File: src/rtl/pwm_ramp_ctrl.sv
// PWM generator with debounced up/down buttons and a host target-load handshake.
// Ramp mode is enabled by defining PWM_RAMP_SOFTSTART_EN (default: direct load).
// Ports: clk, rst (async, active-high); increase_duty/decrease_duty raw buttons;
//   load_valid/load_duty/load_ready host handshake; duty_cycle, target_duty,
//   busy, PWM_OUT (registered).
module pwm_ramp_ctrl #(
   parameter int DEBOUNCE_DIV = 25000000,
   parameter int RAMP_PERIODS = 100,
   parameter int PERIOD       = 10,
   parameter int DUTY_MIN     = 1,
   parameter int DUTY_MAX     = 9
) (
   input  logic       clk,
   input  logic       rst,
   input  logic       increase_duty,
   input  logic       decrease_duty,
   input  logic       load_valid,
   input  logic [3:0] load_duty,
   output logic       load_ready,
   output logic [3:0] duty_cycle,
   output logic [3:0] target_duty,
   output logic       busy,
   output logic       PWM_OUT
);

   localparam int DW = (DEBOUNCE_DIV > 1) ? $clog2(DEBOUNCE_DIV) : 1;
   localparam int PW = $clog2(PERIOD);
   localparam logic [3:0] DMIN = 4'(DUTY_MIN);
   localparam logic [3:0] DMAX = 4'(DUTY_MAX);

   if (RAMP_PERIODS < 1 || PERIOD < 2 || DEBOUNCE_DIV < 1 ||
       DUTY_MIN < 0 || DUTY_MAX > 15 || DUTY_MIN > DUTY_MAX) begin : g_bad_cfg
      $error("pwm_ramp_ctrl: bad parameters");
   end

   typedef enum logic [1:0] {IDLE, RAMP_UP, RAMP_DOWN} state_t;

   state_t          state, state_nxt;
   logic [1:0]      inc_sync, dec_sync;
   logic            inc_smp, dec_smp;
   logic            inc_ev, dec_ev;
   logic [DW-1:0]   div_cnt;
   logic            tick;
   logic [PW-1:0]   pwm_cnt;
   logic            bnd;
   logic            rst_done;
   logic            accept;

   assign tick   = (div_cnt == DW'(DEBOUNCE_DIV - 1));
   assign bnd    = (pwm_cnt == PW'(PERIOD - 1));
   assign accept = load_valid & load_ready;

   assign busy       = (state != IDLE);
   assign load_ready = rst_done & (state == IDLE);

   function automatic logic [3:0] clamp(input logic [3:0] v);
      if (v < DMIN)      return DMIN;
      else if (v > DMAX) return DMAX;
      else               return v;
   endfunction

   // Button path: 2-flop sync, slow sample, rising-edge event on sampled value
   always_ff @(posedge clk or posedge rst) begin
      if (rst) begin
         inc_sync <= '0;
         dec_sync <= '0;
         inc_smp  <= 1'b0;
         dec_smp  <= 1'b0;
         inc_ev   <= 1'b0;
         dec_ev   <= 1'b0;
         div_cnt  <= '0;
      end else begin
         inc_sync <= {inc_sync[0], increase_duty};
         dec_sync <= {dec_sync[0], decrease_duty};
         div_cnt  <= tick ? '0 : div_cnt + DW'(1);
         inc_ev   <= tick & inc_sync[1] & ~inc_smp;
         dec_ev   <= tick & dec_sync[1] & ~dec_smp;
         if (tick) begin
            inc_smp <= inc_sync[1];
            dec_smp <= dec_sync[1];
         end
      end
   end

   // Target: a load wins over buttons; simultaneous up+down cancels
   always_ff @(posedge clk or posedge rst) begin
      if (rst) begin
         target_duty <= 4'd5;
      end else if (accept) begin
         target_duty <= clamp(load_duty);
      end else if (inc_ev & ~dec_ev) begin
         target_duty <= (target_duty >= DMAX) ? DMAX : target_duty + 4'd1;
      end else if (dec_ev & ~inc_ev) begin
         target_duty <= (target_duty <= DMIN) ? DMIN : target_duty - 4'd1;
      end
   end

   always_ff @(posedge clk or posedge rst) begin
      if (rst) begin
         pwm_cnt  <= '0;
         PWM_OUT  <= 1'b0;
         rst_done <= 1'b0;
         state    <= IDLE;
      end else begin
         pwm_cnt  <= bnd ? '0 : pwm_cnt + PW'(1);
         PWM_OUT  <= (32'(pwm_cnt) < 32'(duty_cycle));
         rst_done <= 1'b1;
         state    <= state_nxt;
      end
   end

`ifdef PWM_RAMP_SOFTSTART_EN
   localparam int RW = (RAMP_PERIODS > 1) ? $clog2(RAMP_PERIODS) : 1;

   logic [RW-1:0] ramp_cnt;
   logic          step;

   assign step = (state != IDLE) && (duty_cycle != target_duty) && bnd &&
                 (ramp_cnt == RW'(RAMP_PERIODS - 1));

   // Boundary counter survives direction changes; cleared once settled
   always_ff @(posedge clk or posedge rst) begin
      if (rst) begin
         ramp_cnt <= '0;
      end else if (state == IDLE || duty_cycle == target_duty) begin
         ramp_cnt <= '0;
      end else if (bnd) begin
         ramp_cnt <= step ? '0 : ramp_cnt + RW'(1);
      end
   end

   always_ff @(posedge clk or posedge rst) begin
      if (rst) begin
         duty_cycle <= 4'd5;
      end else if (step) begin
         duty_cycle <= (target_duty > duty_cycle) ? duty_cycle + 4'd1
                                                  : duty_cycle - 4'd1;
      end
   end

   always_comb begin
      state_nxt = state;
      unique case (state)
         IDLE: begin
            if (target_duty > duty_cycle)      state_nxt = RAMP_UP;
            else if (target_duty < duty_cycle) state_nxt = RAMP_DOWN;
         end
         RAMP_UP, RAMP_DOWN: begin
            if (target_duty == duty_cycle)     state_nxt = IDLE;
            else if (target_duty > duty_cycle) state_nxt = RAMP_UP;
            else                               state_nxt = RAMP_DOWN;
         end
         default: state_nxt = IDLE;
      endcase
   end
`else
   // Direct mode: duty snaps to target on each period boundary
   always_ff @(posedge clk or posedge rst) begin
      if (rst) begin
         duty_cycle <= 4'd5;
      end else if (bnd) begin
         duty_cycle <= target_duty;
      end
   end

   always_comb begin
      state_nxt = IDLE;
      if (bnd)                           state_nxt = IDLE;
      else if (target_duty > duty_cycle) state_nxt = RAMP_UP;
      else if (target_duty < duty_cycle) state_nxt = RAMP_DOWN;
   end
`endif

endmodule

File: config.mk
export PLATFORM = asap7
export DESIGN_NAME = pwm_ramp_ctrl
export DESIGN_NICKNAME = d
export VERILOG_FILES = /design/src/rtl/pwm_ramp_ctrl.sv
export SDC_FILE = /design/constraint.sdc
export NUM_CORES = 1
export LEC_CHECK = 0
export ABC_AREA = 1
export BUFFER_PORTS_ARGS = -buffer_cell BUFx2_ASAP7_75t_R
export CORE_MARGIN = 0.75
export CORE_UTILIZATION = 40
export CORNER = TC
export CTS_CLUSTER_DIAMETER = 8
export CTS_CLUSTER_SIZE = 25
export DETAILED_ROUTE_END_ITERATION = 8
export GPL_TIMING_DRIVEN = 0
export SYNTH_ARGS = -nofsm -noshare
export SYNTH_HDL_FRONTEND = slang
export SYNTH_SLANG_ARGS = --single-unit
File: constraint.sdc
# times in ps, capacitances in fF
create_clock -name clk -period 300 [get_ports clk]
set_input_delay 45 -clock clk [delete_from_list [all_inputs] [get_ports clk]]
set_output_delay 45 -clock clk [all_outputs]
set_load 2 [all_outputs]
==> metrics.md, run 1 <==
| Metric | Value |
|---|---|
| Status | complete, no violations |
| DRC | 0 |
| Hold Path End | target_duty[1] |
| Slowest CP cell | DFFASRHQNx1 |
| Mean post-synth cell area | ~0.14 µm² |
| I/O pins | 20 |
| IO buf count | 19 |
| Area of the multi-input gates | 26.1 µm² |
| # setup viols final | 0 |
| Fmax | around 3600 MHz |
| Fin. max-slew vios | 0 |
| Die width | between 10 and 15 µm |
| Crit path launch type | flip-flop |
| TritonCTS clock tree | done |
| Antenna-violating nets left | 0 |
| RePlAce Congestion | around 0.52 |
| Top post-synthesis cells by area | DFFASRHQNx1 39%, NOR2x1 12%, NAND2x1 10%, INVx1 4.1%, OAI21x1 3.4% |
| Chip height | between 10 and 15 µm |
| Synth Warn # | 1 |
| Arr. time, crit path | approximately 320 ps |
| Final wirelength | between 700 and 800 µm |
| CP endpoint kind | flip-flop |
| Synth unique cells | 31 |
| Core area | approximately 120 µm² |
| # diodes | 0 |
| Root buffer cell | BUFx4 |
| Depth of the most critical reg-to-reg path | 6 |
| Hpwl dp | between 600 and 700 µm |
| Worst hold path class | primary input to flip-flop |
| Setup TNS | 0 ps |
| Top cell type by total area after synthesis | DFFASRHQNx1 |
| Gate Count Post-Synth | 350 |
| CP peak stage delay | 89 ps |
| First-pass GRT wire length | about 1300 µm |
| M4 wire length | between 30 and 40 µm |
| DR vias | 2,872 |
| Hold depth | 3 |
| Post-synthesis register bit count | just under 50 |
| Post CTS Setup Buffer Count | 0 |
| Die area | roughly 150 µm² |
| Largest vdd supply drop | between 6 and 7 mV |
| DP Worst Slack | approximately 28 ps |
| P_leak | between 30 and 40 nW |
| Area growth, synth to finish | 15.3% |
| Seq/Total Area, Yosys | between 30% and 40% |
| Final Hold Viols | 0 |
| Tcrit/Tclk final | approximately 92% |
| Final min period | 275 ps |
| GRT overflow | 0 |
| Clock insertion delay at the later pin of the skew report | ~60 ps |
| Layout cell share with drive strength beyond 1 | about 23% |
| Max-Cap Viols | 0 |
| Clock skew | 4.30 ps |
| Via/cell ratio | between 5 and 6 |
| M3 Wirelength | around 400 µm |
| H-tree depth | 2 |
| Number of iterations in the first detailed-routing pass | 2 |
| Most frequent CP cell | NOR2x1 |
| Crit Reg-Reg Startpoint | div_cnt[6] |
| CTS sink cnt | just under 50 |
| CTS resizes | 0 |
| Number of global-route vias before repair | 2,790 |
| FF+latch area | between 15 and 20 µm² |
| FF-to-FF End | div_cnt[15] |
| Min Hold Slack | about 6.6 ps |
| CTS Buffer Depth | 2 |
| Least-Margin Pin Slew | approximately 130 ps |
| WL M2 | approximately 310 µm |
| Fin nets | 439 |
| Synth top area share | approximately 39% |
| PnR Total Power | a little over 0.5 mW |
| All-layer global routing usage | approximately 6.5% |
| Mapped Area | roughly 48 µm² |
| Post-CTS Hold Buffers | 4 |
| Filler instances | 605 |
| Rel. slew slack | 57.8% |
| Clock transition at path regs | about 28 ps |
| DRT iter0 DRCs | 61 |
| Std cell rows | 40 |
| Utilization after layout | between 40% and 50% |
| Crit path max fanout | 6 |
| Hold path start | load_duty[1] |
| R2R Setup Slk | around 25 ps |
| Required time worst endpoint | between 300 and 400 ps |
| Critical path class | flip-flop to flip-flop |
| Worst Setup Slack, final | between 20 and 30 ps |
| Critical Path, Cell by Cell | NOR2x1 -> NAND2x1 -> NOR2x2 -> NAND2x2 -> NOR2x1 -> XOR2x2 |
| Unrepaired setup endpoints after global routing | false |
| TritonCTS buffer count | 5 |
| Pwr dens | ~9300 nW/µm² |
| Wire length per cell | around 1.5 µm |
| Initial Util | 40.5% |
| Pin count of the biggest net entering global routing | 29 |
-- synth_stat cells --
| cell type | count |
|---|---|
| DFFASRHQNx1 | 49 |
| AND4x2 | 1 |
| BUFx2 | 2 |
| XOR2x1 | 1 |
| OA21x2 | 5 |
| BUFx6f | 3 |
| AOI21x1 | 11 |
| INVx2 | 5 |
| AO21x1 | 13 |
| AND2x4 | 1 |
| AOI22x1 | 5 |
| AND2x2 | 12 |
| INVx1 | 44 |
| NAND3x2 | 1 |
| OR4x1 | 1 |
| OAI21x1 | 14 |
| NAND3x1 | 8 |
| AND4x1 | 4 |
| OR3x1 | 2 |
| XOR2x2 | 10 |
| NAND2x1 | 55 |
| TIEHIx1 | 1 |
| MAJx2 | 1 |
| AOI211x1 | 1 |
| NOR2x2 | 11 |
| NOR2x1 | 64 |
| NOR3x1 | 5 |
| NAND2x2 | 6 |
| OR2x2 | 3 |
| AND3x1 | 8 |
| XNOR2x2 | 3 |
-- cell type report --
cell class | instances | area share, %
multi-input combinational | 246 | 47.6
sequential | 49 | 33.9
buffer | 5 | 1.06
clock buffer | 6 | 1.25
tie | 50 | 3.99
timing repair buffer | 24 | 3.54
clock inverter | 2 | 0.293
inverter | 49 | 4.07
tap | 80 | 4.26
-- registers in the layout, indices dropped and copies added (netlist names), 2 cells and up --
name	count
dec_sync	2
div_cnt	25
duty_cycle	4
inc_sync	2
pwm_cnt	4
state	2
target_duty	4
-- per-layer routing --
metal  part of all wire (%)  track usage, %  vias to the layer above
M1                        -               -                     1193
M2                       41            14.9                     1598
M3                       52            13.7                       66
M4                      4.5            1.61                       15
M5                      1.7            1.74                        0
M6                        0               0                        0
M7                        0               0                        -
-- worst max-delay path by stage --
stage,start,endpoint,slack (ps)
2_1_floorplan,div_cnt[0],div_cnt[17],49
3_3_place_gp,rst,target_duty[2],-14
3_5_place_dp,div_cnt[6],div_cnt[15],28
4_1_cts,div_cnt[6],div_cnt[15],24
5_1_grt,div_cnt[6],div_cnt[15],14
6_report,div_cnt[6],div_cnt[15],25
-- logic make-up after synthesis --
| kind of cell | Yosys count | share of synthesized area, % |
|---|---|---|
| compound gates | 49 | 11.5 |
| xor+xnor | 14 | 4.76 |
| fa+ha+maj | 1 | 0.276 |
| buf+inv | 54 | 5.89 |
| flops | 49 | 39.1 |
| other cells | 1 | 0.0921 |
| simple gates | 182 | 38.4 |
-- worst max-delay path, delay by kind of cell, from the launching register on --
kind | cells | cell delay [ps]
flops | 1 | 89
xor+xnor | 1 | 38
simple gates | 5 | 130
-- stage by stage --
| step | instances | instance area, µm² |
|---|---|---|
| 2_1_floorplan | 399 | 49.6 |
| 3_3_place_gp | 498 | 53.4 |
| 3_5_place_dp | 499 | 53.6 |
| 4_1_cts | 511 | 54.8 |
| 5_1_grt | 511 | 54.8 |
| 6_report | 511 | 54.8 |
-- cell usage in the layout (no fill, tap or decap), drive strengths merged --
master,count
NOR2,75
NAND2,61
INV,51
TIEHI,50
DFFASRHQN,49
BUF,35
OAI21,14
AO21,13
AND2,13
AOI21,11
XOR2,11
NAND3,9
AND3,8
OA21,5
NOR3,5
AOI22,5
AND4,5
OR2,3
XNOR2,3
OR3,2
AOI211,1
OR4,1
MAJ,1
-- power breakdown --
part | leakage [nW] | internal (mW) | total [mW] | switching [mW]
logic | 29.9 | 0.0931 | 0.215 | 0.122
registers | 7.74 | 0.162 | 0.188 | 0.0258
clock network | 1.01 | 0.0445 | 0.108 | 0.0640
(Power assumes the default switching activity.)
==> inputs of run 2 (changes only) <==
--- a/config.mk
+++ b/config.mk
@@ -6,7 +6,7 @@
 export NUM_CORES = 1
 export LEC_CHECK = 0
 export ABC_AREA = 1
-export BUFFER_PORTS_ARGS = -buffer_cell BUFx2_ASAP7_75t_R
+export BUFFER_PORTS_ARGS = -buffer_cell BUFx3_ASAP7_75t_R
 export CORE_MARGIN = 0.75
 export CORE_UTILIZATION = 40
 export CORNER = TC
==> constraint.sdc (replaced) <==
# times in ps, capacitances in fF
create_clock -name clk -period 300 [get_ports clk]
set_input_delay 45 -clock clk [delete_from_list [all_inputs] [get_ports clk]]
set_output_delay 45 -clock clk [all_outputs]
set_load 1 [all_outputs]
==> run 2 against run 1 <==
Compared with the run above: global-route usage increased by 0.10 points; clock skew shrank 0.52 ps; die area unchanged; critical path type unchanged.
==> metrics.md, run 2 (same netlist as run 1, synthesis figures left out) <==
| Metric | Value |
|---|---|
| Status | complete, no violations (unchanged) |
| Via/cell ratio | 5.69 (was 5.62) |
| Die width | 12.4 µm (unchanged) |
| Max-Cap Viols | 0 (unchanged) |
| Post CTS Setup Buffer Count | 0 (unchanged) |
| Chip height | 12.4 µm (unchanged) |
| Cell Count Post-Placement | 499 (unchanged) |
| Arr. time, crit path | 321 ps (was 318 ps) |
| IO buf count | 19 (unchanged) |
| Root buffer cell | BUFx4 (unchanged) |
| Least-Margin Pin Slew | 135 ps (about the same) |
| Pin count of the biggest net entering global routing | 29 (unchanged) |
| Layout cell share with drive strength beyond 1 | 22.5% (unchanged) |
| Number of iterations in the first detailed-routing pass | 2 (unchanged) |
| Wire length per cell | 1.51 µm (was 1.48 µm) |
| Std cell rows | 40 (unchanged) |
| CTS Buffer Depth | 2 (unchanged) |
| Crit path launch type | flip-flop (unchanged) |
| Critical path class | flip-flop to flip-flop (unchanged) |
| CTS resizes | 0 (unchanged) |
| Unrepaired setup endpoints after global routing | false (unchanged) |
| Initial Util | 40.5% (unchanged) |
| Number of global-route vias before repair | 2,826 (was 2,790) |
| Most frequent CP cell | NOR2x1 (unchanged) |
| Critical Path, Cell by Cell | NOR2x1 -> NAND2x1 -> NOR2x2 -> NAND2x2 -> NOR2x1 -> XOR2x2 (unchanged) |
| M3 Wirelength | 397 µm (was 396 µm) |
| Final min period | 278 ps (was 275 ps) |
| Post-CTS Hold Buffers | 4 (unchanged) |
| Required time worst endpoint | 343 ps (was 344 ps) |
| # diodes | 0 (unchanged) |
| Combinational share of power | 42.0% (about the same) |
| Core area | 117 µm² (unchanged) |
| Final wirelength | 770 µm (was 758 µm) |
| # setup viols final | 0 (unchanged) |
| Fin nets | 439 (unchanged) |
| Final Hold Viols | 0 (unchanged) |
| Crit path max fanout | 6 (unchanged) |
| Setup TNS | 0 ps (unchanged) |
| GRT overflow | 0 (unchanged) |
| TritonCTS clock tree | done (unchanged) |
| CP peak stage delay | 89 ps (about the same) |
| Slowest CP cell | DFFASRHQNx1 (unchanged) |
| Antenna-violating nets left | 0 (unchanged) |
| Tcrit/Tclk final | 92.8% (was 91.5%) |
| Clock insertion delay at the later pin of the skew report | 59 ps (about the same) |
| All-layer global routing usage | 6.64% (was 6.54%) |
| Sw frac | 39.6% (was 41.4%) |
| Fin. max-slew vios | 0 (unchanged) |
| TritonCTS buffer count | 5 (unchanged) |
| H-tree depth | 2 (unchanged) |
| Worst hold path class | primary input to flip-flop (unchanged) |
| Clock network fraction of design power | 21.2% (about the same) |
| Filler instances | 648 (was 605) |
| First-pass GRT wire length | 1300 µm (was 1280 µm) |
| Sw Pwr | 0.202 mW (was 0.212 mW) |
| I/O pins | 20 (unchanged) |
| RePlAce Congestion | 0.519 (was 0.516) |
| CTS sink cnt | 49 (unchanged) |
| Clock skew | 3.79 ps (was 4.30 ps) |
| Pwr dens | 9290 nW/µm² (was 9340 nW/µm²) |
| CP endpoint kind | flip-flop (unchanged) |
| Rel. slew slack | 57.9% (was 57.8%) |
| Non-filler instance count after layout | 511 (unchanged) |
| Largest reg by FF count | div_cnt (unchanged) |
| Commonest non-fill, non-tap cells in the layout | 64 x NOR2x1, 55 x NAND2x1, 50 x TIEHIx1, 49 x DFFASRHQNx1, 43 x INVx1 (unchanged) |
| Area growth, synth to finish | 15.9% (was 15.3%) |
| P_leak | 39.4 nW (was 38.6 nW) |
| M4 wire length | 39 µm (was 34 µm) |
| Max reg flops | 25 (unchanged) |
| DR vias | 2,910 (was 2,872) |
| DRC | 0 (unchanged) |
| DRT iter0 DRCs | 60 (was 61) |
| P_int | 0.309 mW (was 0.300 mW) |
| WL M2 | 316 µm (was 313 µm) |
| Clock transition at path regs | 28 ps (about the same) |
| Fmax | 3590 MHz (was 3640 MHz) |
| Hpwl dp | 620 µm (was 613 µm) |
| Largest vdd supply drop | 6.20 mV (was 6.10 mV) |
| Sequential cell fraction of total power | 36.8% (about the same) |
| Commonest non-fill, non-tap cell in the layout | NOR2x1 (unchanged) |
| Die area | 154 µm² (unchanged) |
==> run 2: final timing paths <==
kind / start / endpoint / slack [ps] / cells past startpoint
min in group asynchronous: rst / pwm_cnt[2] / 10 / 2
setup / recovery: div_cnt[6] / div_cnt[15] / 22 / 6
hold / removal: load_duty[1] / target_duty[1] / 3 / 3
max in group asynchronous: rst / target_duty[2] / 198 / 3
setup reg to reg: div_cnt[6] / div_cnt[15] / 22 / 6
hold reg to reg: dec_sync[0] / dec_sync[1] / 46 / 1
==> run 2: area by class of cell <==
type                       count  area, µm²  area share (%)
tie                           50       2.19            3.97
inverter                      49       2.23            4.05
sequential                    49       18.6            33.7
buffer                         5      0.583            1.06
timing repair buffer          24       2.22            4.03
multi-input combinational    246       26.1            47.4
clock buffer                   7      0.758            1.38
tap                           80       2.33            4.24
clock inverter                 1     0.0729           0.132
==> run 2: stage by stage <==
step | utilization [%] | cell area (µm²) | setup slack, ps | hold WS (ps) | power, mW
after floorplan | - | 49.6 | 49.0 | 34.6 | 0.358
after global placement | 45.8 | 53.6 | -12.7 | 47.1 | 0.408
after detailed placement | 46.0 | 53.9 | 28.1 | 47.4 | 0.410
after CTS | 47.0 | 55.0 | 22.7 | 1.36 | 0.518
after global routing | 47.0 | 55.0 | 14.1 | 1.73 | 0.535
final | 47.0 | 55.0 | 21.6 | 2.88 | 0.512
==> run 2: layer usage <==
layer  vias to the layer above  part of all wire (%)  global-route usage [%]
M7                           -                     0                       0
M3                          85                    52                    14.1
M1                        1193                     -                       -
M4                          15                   5.1                    1.58
M6                           0                     0                       0
M5                           0                   2.1                    1.91
M2                        1617                    41                    14.8
==> run 2: worst max-delay path, delay by kind of cell, from the launching register on <==
kind / cells / cell delay [ps]
xor+xnor: 1 / 38
flops: 1 / 89
simple gates: 5 / 133
==> run 2: power groups by stage <==
stage	Sequential, mW	Clock, mW	Combinational, mW
after floorplan	0.190	0	0.168
after global placement	0.193	0	0.214
after detailed placement	0.193	0	0.216
after CTS	0.189	0.111	0.218
after global routing	0.190	0.115	0.230
final	0.188	0.108	0.215
